$ cat src/rtl/anc_adapt_scheduler.sv
// anc_adapt_scheduler: per-sample sequencer for the adaptive noise-cancellation
// datapath. Each accepted reference sample is written into the circular buffer.
// The FIR is then launched, the error sample is awaited, and one LMS update is
// issued once warm-up is complete and adaptation is enabled.
// Optional build macro: ANC_DIAG_CNT_EN adds saturating overrun/timeout counters.
module anc_adapt_scheduler #(
    parameter int ARRAY_SIZE     = 256,
    parameter int OFFSET_W       = 8,
    parameter int WARMUP_SAMPLES = 256,
    parameter int TIMEOUT_CYCLES = 1024
) (
    input  logic                clk_in,
    input  logic                rst_n_in,
    input  logic                sample_valid_in,
    input  logic [15:0]         sample_in,
    input  logic                adapt_en_in,
    input  logic                fir_done_in,
    input  logic                error_valid_in,
    input  logic                lms_done_in,
    output logic                wr_en_out,
    output logic [OFFSET_W-1:0] wr_addr_out,
    output logic [15:0]         wr_data_out,
    output logic [OFFSET_W-1:0] offset_out,
    output logic                fir_start_out,
    output logic                lms_ready_out,
    output logic                busy_out,
    output logic                warm_out,
    output logic                overrun_out,
    output logic                timeout_out
`ifdef ANC_DIAG_CNT_EN
    ,
    output logic [15:0]         overrun_cnt_out,
    output logic [15:0]         timeout_cnt_out
`endif
);

    localparam logic [2:0] ST_IDLE     = 3'd0;
    localparam logic [2:0] ST_WRITE    = 3'd1;
    localparam logic [2:0] ST_FIR_RUN  = 3'd2;
    localparam logic [2:0] ST_ERR_WAIT = 3'd3;
    localparam logic [2:0] ST_LMS_RUN  = 3'd4;

    localparam int WU_W = $clog2(WARMUP_SAMPLES + 1);
    localparam int WD_W = $clog2(TIMEOUT_CYCLES + 1);
    localparam logic [WU_W-1:0]     WU_MAX     = WU_W'(WARMUP_SAMPLES);
    localparam logic [WD_W-1:0]     WD_LAST    = WD_W'(TIMEOUT_CYCLES - 1);
    localparam logic [OFFSET_W-1:0] OFFSET_RST = OFFSET_W'(ARRAY_SIZE - 1);

    // Next ring index; the buffer size is a power of two so the wrap is natural.
    function automatic logic [OFFSET_W-1:0] ring_next(input logic [OFFSET_W-1:0] idx);
        return idx + OFFSET_W'(1);
    endfunction

    logic [2:0]          state_r;
    logic [2:0]          state_nxt_s;
    logic [WD_W-1:0]     wd_r;
    logic [WU_W-1:0]     wu_r;
    logic [WU_W-1:0]     wu_nxt_s;
    logic                wait_s;
    logic                timeout_s;
    logic                start_s;
    logic                overrun_s;
    logic                wr_en_r;
    logic [OFFSET_W-1:0] wr_addr_r;
    logic [15:0]         wr_data_r;
    logic [OFFSET_W-1:0] offset_r;
    logic                fir_start_r;
    logic                lms_ready_r;
    logic                busy_r;
    logic                warm_r;
    logic                overrun_r;
    logic                timeout_r;

    // Next-state, watchdog expiry, sample acceptance and warm-up count decode.
    always_comb begin
        state_nxt_s = state_r;
        wait_s      = 1'b0;
        timeout_s   = 1'b0;
        start_s     = 1'b0;
        overrun_s   = 1'b0;
        wu_nxt_s    = wu_r;
        case (state_r)
            ST_IDLE: begin
                if (sample_valid_in) begin
                    start_s     = 1'b1;
                    state_nxt_s = ST_WRITE;
                end else begin
                    state_nxt_s = ST_IDLE;
                end
            end
            ST_WRITE: begin
                state_nxt_s = ST_FIR_RUN;
            end
            ST_FIR_RUN: begin
                wait_s = 1'b1;
                if (fir_done_in) begin
                    state_nxt_s = ST_ERR_WAIT;
                end else begin
                    state_nxt_s = ST_FIR_RUN;
                end
            end
            ST_ERR_WAIT: begin
                wait_s = 1'b1;
                if (error_valid_in) begin
                    if (adapt_en_in && warm_r) begin
                        state_nxt_s = ST_LMS_RUN;
                    end else begin
                        state_nxt_s = ST_IDLE;
                    end
                end else begin
                    state_nxt_s = ST_ERR_WAIT;
                end
            end
            ST_LMS_RUN: begin
                wait_s = 1'b1;
                // A done coinciding with the ready pulse belongs to no request yet.
                if (lms_done_in && !lms_ready_r) begin
                    state_nxt_s = ST_IDLE;
                end else begin
                    state_nxt_s = ST_LMS_RUN;
                end
            end
            default: begin
                state_nxt_s = ST_IDLE;
            end
        endcase
        // Watchdog only fires if the state would otherwise stay put.
        if (wait_s && (state_nxt_s == state_r) && (wd_r == WD_LAST)) begin
            timeout_s   = 1'b1;
            state_nxt_s = ST_IDLE;
        end else begin
            timeout_s   = 1'b0;
        end
        if (state_r != ST_IDLE) begin
            overrun_s = sample_valid_in;
        end else begin
            overrun_s = 1'b0;
        end
        if (start_s && (wu_r != WU_MAX)) begin
            wu_nxt_s = wu_r + WU_W'(1);
        end else begin
            wu_nxt_s = wu_r;
        end
    end

    // Control state, watchdog, warm-up tracking and pulse outputs.
    always_ff @(posedge clk_in or negedge rst_n_in) begin
        if (!rst_n_in) begin
            state_r     <= ST_IDLE;
            wd_r        <= {WD_W{1'b0}};
            wu_r        <= {WU_W{1'b0}};
            warm_r      <= 1'b0;
            busy_r      <= 1'b0;
            fir_start_r <= 1'b0;
            lms_ready_r <= 1'b0;
            overrun_r   <= 1'b0;
            timeout_r   <= 1'b0;
        end else begin
            state_r     <= state_nxt_s;
            if ((state_nxt_s != state_r) || !wait_s) begin
                wd_r <= {WD_W{1'b0}};
            end else begin
                wd_r <= wd_r + WD_W'(1);
            end
            wu_r        <= wu_nxt_s;
            warm_r      <= (wu_nxt_s == WU_MAX);
            busy_r      <= (state_nxt_s != ST_IDLE);
            fir_start_r <= (state_nxt_s == ST_FIR_RUN) && (state_r != ST_FIR_RUN);
            lms_ready_r <= (state_nxt_s == ST_LMS_RUN) && (state_r != ST_LMS_RUN);
            overrun_r   <= overrun_s;
            timeout_r   <= timeout_s;
        end
    end

    // Buffer write port and ring offset; the offset moves with the write strobe.
    always_ff @(posedge clk_in or negedge rst_n_in) begin
        if (!rst_n_in) begin
            wr_en_r   <= 1'b0;
            wr_addr_r <= {OFFSET_W{1'b0}};
            wr_data_r <= 16'h0000;
            offset_r  <= OFFSET_RST;
        end else if (start_s) begin
            wr_en_r   <= 1'b1;
            wr_addr_r <= ring_next(offset_r);
            wr_data_r <= sample_in;
            offset_r  <= ring_next(offset_r);
        end else begin
            wr_en_r   <= 1'b0;
            wr_addr_r <= wr_addr_r;
            wr_data_r <= wr_data_r;
            offset_r  <= offset_r;
        end
    end

`ifdef ANC_DIAG_CNT_EN
    logic [15:0] overrun_cnt_r;
    logic [15:0] timeout_cnt_r;

    // Saturating diagnostic counters, stepped together with their pulses.
    always_ff @(posedge clk_in or negedge rst_n_in) begin
        if (!rst_n_in) begin
            overrun_cnt_r <= 16'h0000;
            timeout_cnt_r <= 16'h0000;
        end else begin
            if (overrun_s && (overrun_cnt_r != 16'hFFFF)) begin
                overrun_cnt_r <= overrun_cnt_r + 16'h0001;
            end else begin
                overrun_cnt_r <= overrun_cnt_r;
            end
            if (timeout_s && (timeout_cnt_r != 16'hFFFF)) begin
                timeout_cnt_r <= timeout_cnt_r + 16'h0001;
            end else begin
                timeout_cnt_r <= timeout_cnt_r;
            end
        end
    end

    assign overrun_cnt_out = overrun_cnt_r;
    assign timeout_cnt_out = timeout_cnt_r;
`endif

    assign wr_en_out     = wr_en_r;
    assign wr_addr_out   = wr_addr_r;
    assign wr_data_out   = wr_data_r;
    assign offset_out    = offset_r;
    assign fir_start_out = fir_start_r;
    assign lms_ready_out = lms_ready_r;
    assign busy_out      = busy_r;
    assign warm_out      = warm_r;
    assign overrun_out   = overrun_r;
    assign timeout_out   = timeout_r;

endmodule

$ cat config.mk
export PLATFORM = ihp-sg13g2
export DESIGN_NAME = anc_adapt_scheduler
export DESIGN_NICKNAME = d
export VERILOG_FILES = /design/src/rtl/anc_adapt_scheduler.sv
export SDC_FILE = /design/constraint.sdc
export NUM_CORES = 1
export LEC_CHECK = 0
export ABC_AREA = 1
export BUFFER_PORTS_ARGS = -buffer_cell sg13g2_buf_4
export CELL_PAD_IN_SITES_DETAIL_PLACEMENT = 1
export CELL_PAD_IN_SITES_GLOBAL_PLACEMENT = 2
export CORE_AREA = 24 24 138 141
export CTS_CLUSTER_DIAMETER = 60
export DETAILED_ROUTE_END_ITERATION = 6
export DIE_AREA = 0 0 162 165
export PLACE_DENSITY_LB_ADDON = 0.1
export SETUP_SLACK_MARGIN = 0.4
export SLEW_MARGIN = 25
export SYNTH_ARGS = -nofsm -noshare
export SYNTH_HDL_FRONTEND = slang
export SYNTH_SLANG_ARGS = --single-unit
$ cat constraint.sdc
create_clock -name clk_in -period 3.5 [get_ports clk_in]
set_input_delay 0.525 -clock clk_in [delete_from_list [all_inputs] [get_ports clk_in]]
set_output_delay 0.525 -clock clk_in [all_outputs]
set_load 0.005 [all_outputs]
# After elaboration in Yosys (flattened, before gate mapping)
# Cells that the tools add are included.
# totals
word_cells,58
register_bits,62
# classes
reduce_logical,14
n_addsub,3
mux,15
eq_ne,13
# op_table
cell,n
$pmux 3 s5,1
$mux 3,4
$add 11x1->11 const B,1
$eq 11x10->1 const B,1
$mux 11,1
$add 9x1->9 const B,1
$eq 3x2->1 const B,3
$eq 9x9->1 const B,1
$mux 9,1
$ne 9x9->1 const B,1
$add 8x1->8 const B,1
$mux 1,8
$logic_and 1x1->1,7
$eq 3x3->1 const B,2
$reduce_bool 3->1,2
$eq 3x1->1 const B,1
$eq 3x3->1,1
$logic_not 3->1,1
$ne 3x2->1 const B,1
$ne 3x3->1,1
$ne 3x3->1 const B,1
$reduce_or 3->1,1
$logic_not 1->1,2
$logic_or 1x1->1,1

# Longest topological paths before layout
# Gate-level depths: netlist of run 1.
# logic_depth
ltp_word,11
ltp_mapped,14

# Worst setup path before layout of run 1
# OpenSTA, ideal clock, no wires.
# synth_path
path_kind,input-to-reg
startpoint,input sample_valid_in
endpoint,"register warm_r, in the netlist warm_out"
path_slack_ns,1.914
arrival_ns,1.456
required_time_ns,3.370
stages,11
cell_sequence,nand3_1 -> buf_2 -> nor2_2 -> nand2_1 -> nor2_2 -> nand4_1 -> nor3_1 -> inv_1 -> nand2_1 -> nand2_1 -> nor3_1
# synth_via
elab_chain_len,5
# synth_rtl
item,line,source
start: declaration,14,"input logic sample_valid_in,"
$mux 1,84,if (sample_valid_in) begin
$mux 1,82,case (state_r)
$logic_and 1x1->1,139,if (start_s && (wu_r != WU_MAX)) begin
$mux 9,139,
$eq 9x9->1,166,warm_r <= (wu_nxt_s == WU_MAX);
end signal: assignment,166,
end: declaration,70,logic warm_r;
# No other way between the ends.
# A chain may end at the register's enable or synchronous reset.

# Final worst setup path of run 1
# layout_path
startpoint,register wd_r[0]
endpoint,register wd_r[10]
# layout_via
elab_chain_len,6
elab_cells_between_ends,7
cone_classes,add/sub (1); eq/ne (2); mux (2); reduce/logical (2)
# layout_rtl
item,line,source
start: declaration,56,logic [WD_W-1:0] wd_r;
start signal: assignment,150,wd_r <= {WD_W{1'b0}};
start signal: assignment,161,wd_r <= {WD_W{1'b0}};
start signal: assignment,163,wd_r <= wd_r + WD_W'(1);
$eq 11x10->1,128,if (wait_s && (state_nxt_s == state_r) && (wd_r == WD_LAST)) begin
$logic_and 1x1->1,128,
$mux 3,128,
net state_nxt_s[2],55,logic [2:0] state_nxt_s;
$ne 3x3->1,160,if ((state_nxt_s != state_r) || !wait_s) begin
$logic_or 1x1->1,160,
$mux 11,160,
# The timed path passes the listed nets, and every way through them passes these cells.

==> results_dict.tcl, run 1 <==
set metrics [dict create \
    syn_nets 285 \
    yosysUniqueCellTypes 26 \
    grt_pass1_vias 2256 \
    cp-end-kind "register" \
    drtPass1Iterations 4 \
    setup_tns_ns 0 \
    worstSetupPathType "register to register" \
    fp.coreArea_um2 12900 \
    grt_usage 0.0492 \
    gr-usage-metal3 0.0734 \
    period_minus_slack_ns 1.79 \
    syn_area_um2 4940 \
    status "complete, but fails checks" \
    cts_made_buffers 17 \
    synth_xor_area_frac 0.0470 \
    synth_seq_area_share 0.615 \
    cp_max_fo 7 \
    min_delay_path_depth 2 \
    io_pins 62 \
    worstMarginPinSlew_ns 0.275 \
    dieWidth_um 162 \
    cts_resized 0 \
    slowest_stage "nand4_1" \
    holdWs_ns 0.289 \
    yosys_warnings 1 \
    synth-simple-area-share 0.156 \
    dp.final_hpwl_mm 7.18 \
    maxCapViolCount 0 \
    h-tree-depth 4 \
    nNetsFinal 375 \
    ys_seq_elements 62 \
    grt_pass1_wl_mm 14.4 \
    syn2layout_area_growth_pct 26.8 \
    dieHeight_um 165 \
    design.die.area_um2 26700 \
    cts_tree "built" \
    synth_compound_area_frac 0.0584 \
    synth_cells 262 \
    clk_latency_ns 0.33 \
    clock-root-buffer "buf_4" \
    timing.fmax_mhz 558 \
    slew_headroom 0.890 \
    nWellTaps 0 \
    grt_busiest_layer "Metal2" \
    clk_pin_slew_ns 0.03 \
    grt_use_metal2 0.131 \
    nFillCells 824 \
    worst-path-stages 10 \
    cts_setup_buffers 0 \
    post_drt_wl_per_cell_um 25.3 \
    yosys.area.top_type "dfrbpq_1" \
    hold_path.class "register to register" \
    cts.path.max_buffers 2 \
    holdPathEnd "wr_addr_out[4]$_DFFE_PN0P_" \
    reg2reg_slack_ns 1.71 \
    drt_iter0_markers 55 \
    clock_skew_ns 0.00385 \
    overflow 0 \
    port-buffer-count 61 \
    holdBufCountCts 0 \
    ant_nets 0 \
    placementRows 30 \
    synth_mux_area_frac 0.0587 \
    num_antenna_cells 0 \
    power.density_nw_per_um2 399 \
    grt_use_metal4 0 \
    initial_core_util 0.383 \
    r2r_cells 10 \
    synth_comb_area_leader "simple AND/OR/NAND/NOR gates" \
    required_ns 3.70 \
    violations "max-fanout violations" \
    finalMaxSlewViolations 0 \
    antenna_found_initial 0 \
    synth_area_leaders "dfrbpq_1, mux2_1, inv_1" \
    hp-start "wr_addr_out[4]$_DFFE_PN0P_" \
    synth_top_area_frac 0.615 \
    setup_viol 0 \
    grt_max_degree 17 \
    ir_drop_uv 3870 \
    vias_per_cell 5.54 \
    syn_avg_cell_area_um2 18.9 \
    drv_fanout 1 \
    drive_gt1_frac 0.247 \
    vias 1951 \
    cp.arrival_ns 1.99 \
    clock-sinks 62 \
    start_kind "register" \
    wl_mm 8.92 \
    post-route-drc-count 0 \
    gp_congestion 0.485 \
    leakage_uw 0.430 \
    hold_violations 0 \
    r2r_end "wd_r[10]$_DFF_PN0_" \
    cp_top_family "simple AND/OR/NAND/NOR gates" \
    worstPathCellList "nand3_1, nor3_2, nand4_1, nor3_2, nand3_1, inv_2, nor2b_2, nor2_2, buf_1, nor3_1" \
    rsz0062_at_grt "false" \
    r2r_start "wd_r[0]$_DFF_PN0_" \
    critical_path_buf_inv_count 2 \
    cpPeakStageDelay_ns 0.26 \
    layout_worst_path_cycle_share 0.512 \
]
==> tightest hold or removal path: stages, from the launching register on <==
cell and delay (ns):
dfrbpq_1 0.18, inv_1 0.03, a21oi_1 0.05
==> placed cells by master (no fill, tap or decap), types with 3 or more instances in the layout <==
| master | count |
|---|---|
| mux2_1 | 16 |
| xnor2_1 | 13 |
| nor2_1 | 17 |
| buf_8 | 16 |
| xor2_1 | 3 |
| nand2b_1 | 3 |
| inv_1 | 43 |
| a21oi_1 | 14 |
| a21o_1 | 7 |
| o21ai_1 | 8 |
| buf_1 | 17 |
| nor3_1 | 20 |
| nand2_1 | 24 |
| dfrbpq_1 | 62 |
| nor2_2 | 3 |
| buf_4 | 62 |
| nand3_1 | 11 |
==> how the worst max path moves through the flow <==
stage | startpoint | to | slack, ns
5_1_grt | wd_r[0]$_DFF_PN0_ | wd_r[9]$_DFF_PN0_ | 1.48
4_1_cts | wd_r[0]$_DFF_PN0_ | wd_r[9]$_DFF_PN0_ | 1.67
6_report | wd_r[0]$_DFF_PN0_ | wd_r[10]$_DFF_PN0_ | 1.71
3_3_place_gp | sample_valid_in | warm_out$_DFF_PN0_ | 1.70
3_5_place_dp | sample_valid_in | warm_out$_DFF_PN0_ | 1.65
2_1_floorplan | sample_valid_in | warm_out$_DFF_PN0_ | 1.91
==> synthesized netlist by cell type <==
cell,n
a21oi_1,14
or3_2,1
inv_1,41
nand2b_1,3
buf_2,1
nor2b_1,2
nor2b_2,1
buf_1,4
xnor2_1,13
and3_1,1
o21ai_1,8
mux2_1,16
nor3_2,2
nand3_1,11
nor3_1,20
and2_1,1
nor4_1,1
dfrbpq_1,62
nand4_1,2
buf_8,2
inv_2,2
xor2_1,3
nor2_2,3
nor2_1,17
a21o_1,7
nand2_1,24
==> per-stage QoR <==
step | total power, uW | cell area [um2] | util | cells | setup slack [ns]
after floorplan | 1660 | 4940 | - | 262 | 1.91
after global placement | 1990 | 5870 | 0.455 | 333 | 1.70
after detailed placement | 1990 | 5870 | 0.455 | 333 | 1.65
after CTS | 2550 | 6270 | 0.486 | 352 | 1.67
after global routing | 2660 | 6270 | 0.486 | 352 | 1.48
final | 2500 | 6270 | 0.486 | 352 | 1.71
==> layer usage <==
metal	wire length (um)	part of all wire
Metal5	0	0
Metal2	5310	0.60
Metal4	0	0
Metal3	3610	0.40
==> state kept, by name, indices dropped and copies added (netlist names) <==
name and count:
busy_out 1, fir_start_out 1, lms_ready_out 1, offset_out 8
overrun_out 1, state_r 3, timeout_out 1, warm_out 1
wd_r 11, wr_addr_out 8, wr_data_out 16, wr_en_out 1
wu_r 9
==> kinds of logic (layout without fill, tap and decap cells) <==
kind of cell,count (synthesis),count (layout)
mux,16,16
flops,62,62
compound gates,29,29
buf+inv,50,140
xor+xnor,16,16
simple gates,89,89
==> report_power, final <==
group	internal, uW	switching, uW	total [uW]
logic	345	253	598
registers	1270	92.5	1360
clock network	345	195	540
==> area by class of cell <==
cell class	count	area (um2)	area share
timing repair buffer	78	1010	0.161
multi-input combinational	150	1580	0.252
sequential	62	3040	0.485
clock buffer	17	392	0.0625
clock inverter	2	10.9	0.00174
inverter	43	238	0.0379
(Power assumes the default switching activity.)
==> run 2, diff against run 1 <==
--- a/config.mk
+++ b/config.mk
@@ -9,10 +9,10 @@
 export BUFFER_PORTS_ARGS = -buffer_cell sg13g2_buf_4
 export CELL_PAD_IN_SITES_DETAIL_PLACEMENT = 1
 export CELL_PAD_IN_SITES_GLOBAL_PLACEMENT = 2
-export CORE_AREA = 24 24 138 141
+export CORE_AREA = 24 24 148 151
 export CTS_CLUSTER_DIAMETER = 60
 export DETAILED_ROUTE_END_ITERATION = 6
-export DIE_AREA = 0 0 162 165
+export DIE_AREA = 0 0 172 175
 export PLACE_DENSITY_LB_ADDON = 0.1
 export SETUP_SLACK_MARGIN = 0.4
 export SLEW_MARGIN = 25
==> constraint.sdc (replaced) <==
create_clock -name clk_in -period 1.6 [get_ports clk_in]
set_input_delay 0.24 -clock clk_in [delete_from_list [all_inputs] [get_ports clk_in]]
set_output_delay 0.24 -clock clk_in [all_outputs]
set_load 0.005 [all_outputs]
==> results_dict.tcl, run 2 (synthesis results as in run 1) <==
set metrics [dict create \
    status "complete, but fails checks" \
    violations "max-fanout violations" \
    dieWidth_um 172 \
    clock-root-buffer "buf_4" \
    drtPass1Iterations 4 \
    io_pins 62 \
    final_common_cell "buf_4" \
    final_cell_mix "buf_4, dfrbpq_1, buf_1" \
    antenna_found_initial 0 \
    num_antenna_cells 0 \
    cpPeakStageDelay_ns 0.21 \
    nFillCells 1001 \
    dieHeight_um 175 \
    syn2layout_area_growth_pct 41.3 \
    grt_max_degree 17 \
    dp.final_hpwl_mm 7.84 \
    timing.fmax_mhz 702 \
    grt_pass1_wl_mm 16.3 \
    finalMaxSlewViolations 0 \
    drive_gt1_frac 0.347 \
    clk_latency_ns 0.33 \
    holdBufCountCts 0 \
    required_ns 1.81 \
    critical_path_buf_inv_count 4 \
    nWellTaps 0 \
    fp.coreArea_um2 15000 \
    clk_pin_slew_ns 0.03 \
    worstMarginPinSlew_ns 0.234 \
    nNetsFinal 416 \
    leakage_uw 0.515 \
    cp-end-kind "register" \
    vias 2114 \
    placementRows 32 \
    largest_reg_flops 16 \
    post-route-drc-count 0 \
    setup_tns_ns 0 \
    wl_mm 10.9 \
    slowest_stage "dfrbpq_2" \
    drv_fanout 1 \
    seq_area_um2 3050 \
    ant_nets 0 \
    hold_violations 0 \
    multi_input_area_um2 1760 \
    grt_usage 0.0492 \
    gp_congestion 0.474 \
    initial_core_util 0.330 \
    overflow 0 \
    ir_drop_uv 7440 \
    clock-sinks 62 \
    h-tree-depth 4 \
    cts_made_buffers 17 \
    worstSetupPathType "register to register" \
    design.die.area_um2 30100 \
    cp.arrival_ns 1.64 \
    drt_iter0_markers 94 \
    post_drt_wl_per_cell_um 26.8 \
    post-route-util 0.466 \
    port-buffer-count 61 \
    rsz0062_at_grt "true" \
    worstPathCellList "inv_4, nand2_2, nor3_2, buf_2, o21ai_1, nor2_1, nand3_1, inv_2, buf_1, nor2_2, or3_2" \
    cp_top_family "simple AND/OR/NAND/NOR gates" \
    vias_per_cell 5.21 \
    start_kind "register" \
    slew_headroom 0.907 \
    cp_max_fo 4 \
    hold_path.class "primary input to register" \
    period_minus_slack_ns 1.42 \
    power.density_nw_per_um2 851 \
    setup_viol 0 \
    cts_tree "built" \
    clock_skew_ns 0.00639 \
    maxCapViolCount 0 \
    cts.path.max_buffers 2 \
    layout_worst_path_cycle_share 0.890 \
    grt_pass1_vias 2361 \
]
## run 2: changes by cell type in the layout (fill, tap and decap cells not counted), sizes merged
| cell | delta |
|---|---|
| buf | +54 |
## run 2: final timing paths
path,start,to,slack (ns),cells past startpoint
max,state_r[2]$_DFF_PN0_,busy_out$_DFF_PN0_,0.18,11
min,sample_valid_in,overrun_out$_DFF_PN0_,0.07,3
max reg2reg,state_r[2]$_DFF_PN0_,busy_out$_DFF_PN0_,0.18,11
min reg2reg,wr_addr_out[3]$_DFFE_PN0P_,wr_addr_out[3]$_DFFE_PN0P_,0.29,2
max in group asynchronous,rst_n_in,overrun_out$_DFF_PN0_,1.00,3
min in group asynchronous,rst_n_in,wr_data_out[15]$_DFFE_PN0P_,0.09,1
## run 2: area by class of cell
class                      instances  area share
clock inverter                     2     0.00156
inverter                          43      0.0356
clock buffer                      30      0.0696
timing repair buffer             119       0.205
sequential                        62       0.436
multi-input combinational        150       0.252
## run 2: routing by layer
layer / share of wire / wire length [um] / global-route usage / up-vias
Metal4: 0.0044 / 48 / 0 / 0
Metal2: 0.62 / 6790 / 0.132 / 936
Metal1: - / - / - / 1170
Metal5: 0 / 0 / 0 / -
Metal3: 0.37 / 4040 / 0.0709 / 8
## run 2: metrics by stage
stage,hold WS (ns),worst slack [ns],area [um2],instances,power [uW]
2_1_floorplan,0.256,0.249,4970,262,3650
3_3_place_gp,0.271,0.124,6000,346,4430
3_5_place_dp,0.274,0.0620,6000,346,4430
4_1_cts,0.0581,0.277,6780,397,5900
5_1_grt,0.0640,0.0884,6980,406,6260
6_report,0.0664,0.175,6980,406,5940
## run 2: worst register-to-register path: stages, from the launching register on
cell	delay, ns
dfrbpq_2	0.21
inv_4	0.04
nand2_2	0.08
nor3_2	0.13
buf_2	0.11
o21ai_1	0.09
nor2_1	0.10
nand3_1	0.17
inv_2	0.07
buf_1	0.10
nor2_2	0.05
or3_2	0.18
## run 2: what timing repair did
item | in CTS | in global routing
gates resized for setup | 24 | 25
hold endpoints to repair | 0 | 0
setup endpoints to repair | 33 | 34
pin swaps | 8 | 18
setup buffers | 19 | 9
## run 2: report_power, final
part / internal, uW / switching (uW) / total, uW
Sequential: 2790 / 211 / 3000
Clock: 847 / 478 / 1330
Combinational: 926 / 691 / 1620
Total: 4560 / 1380 / 5940
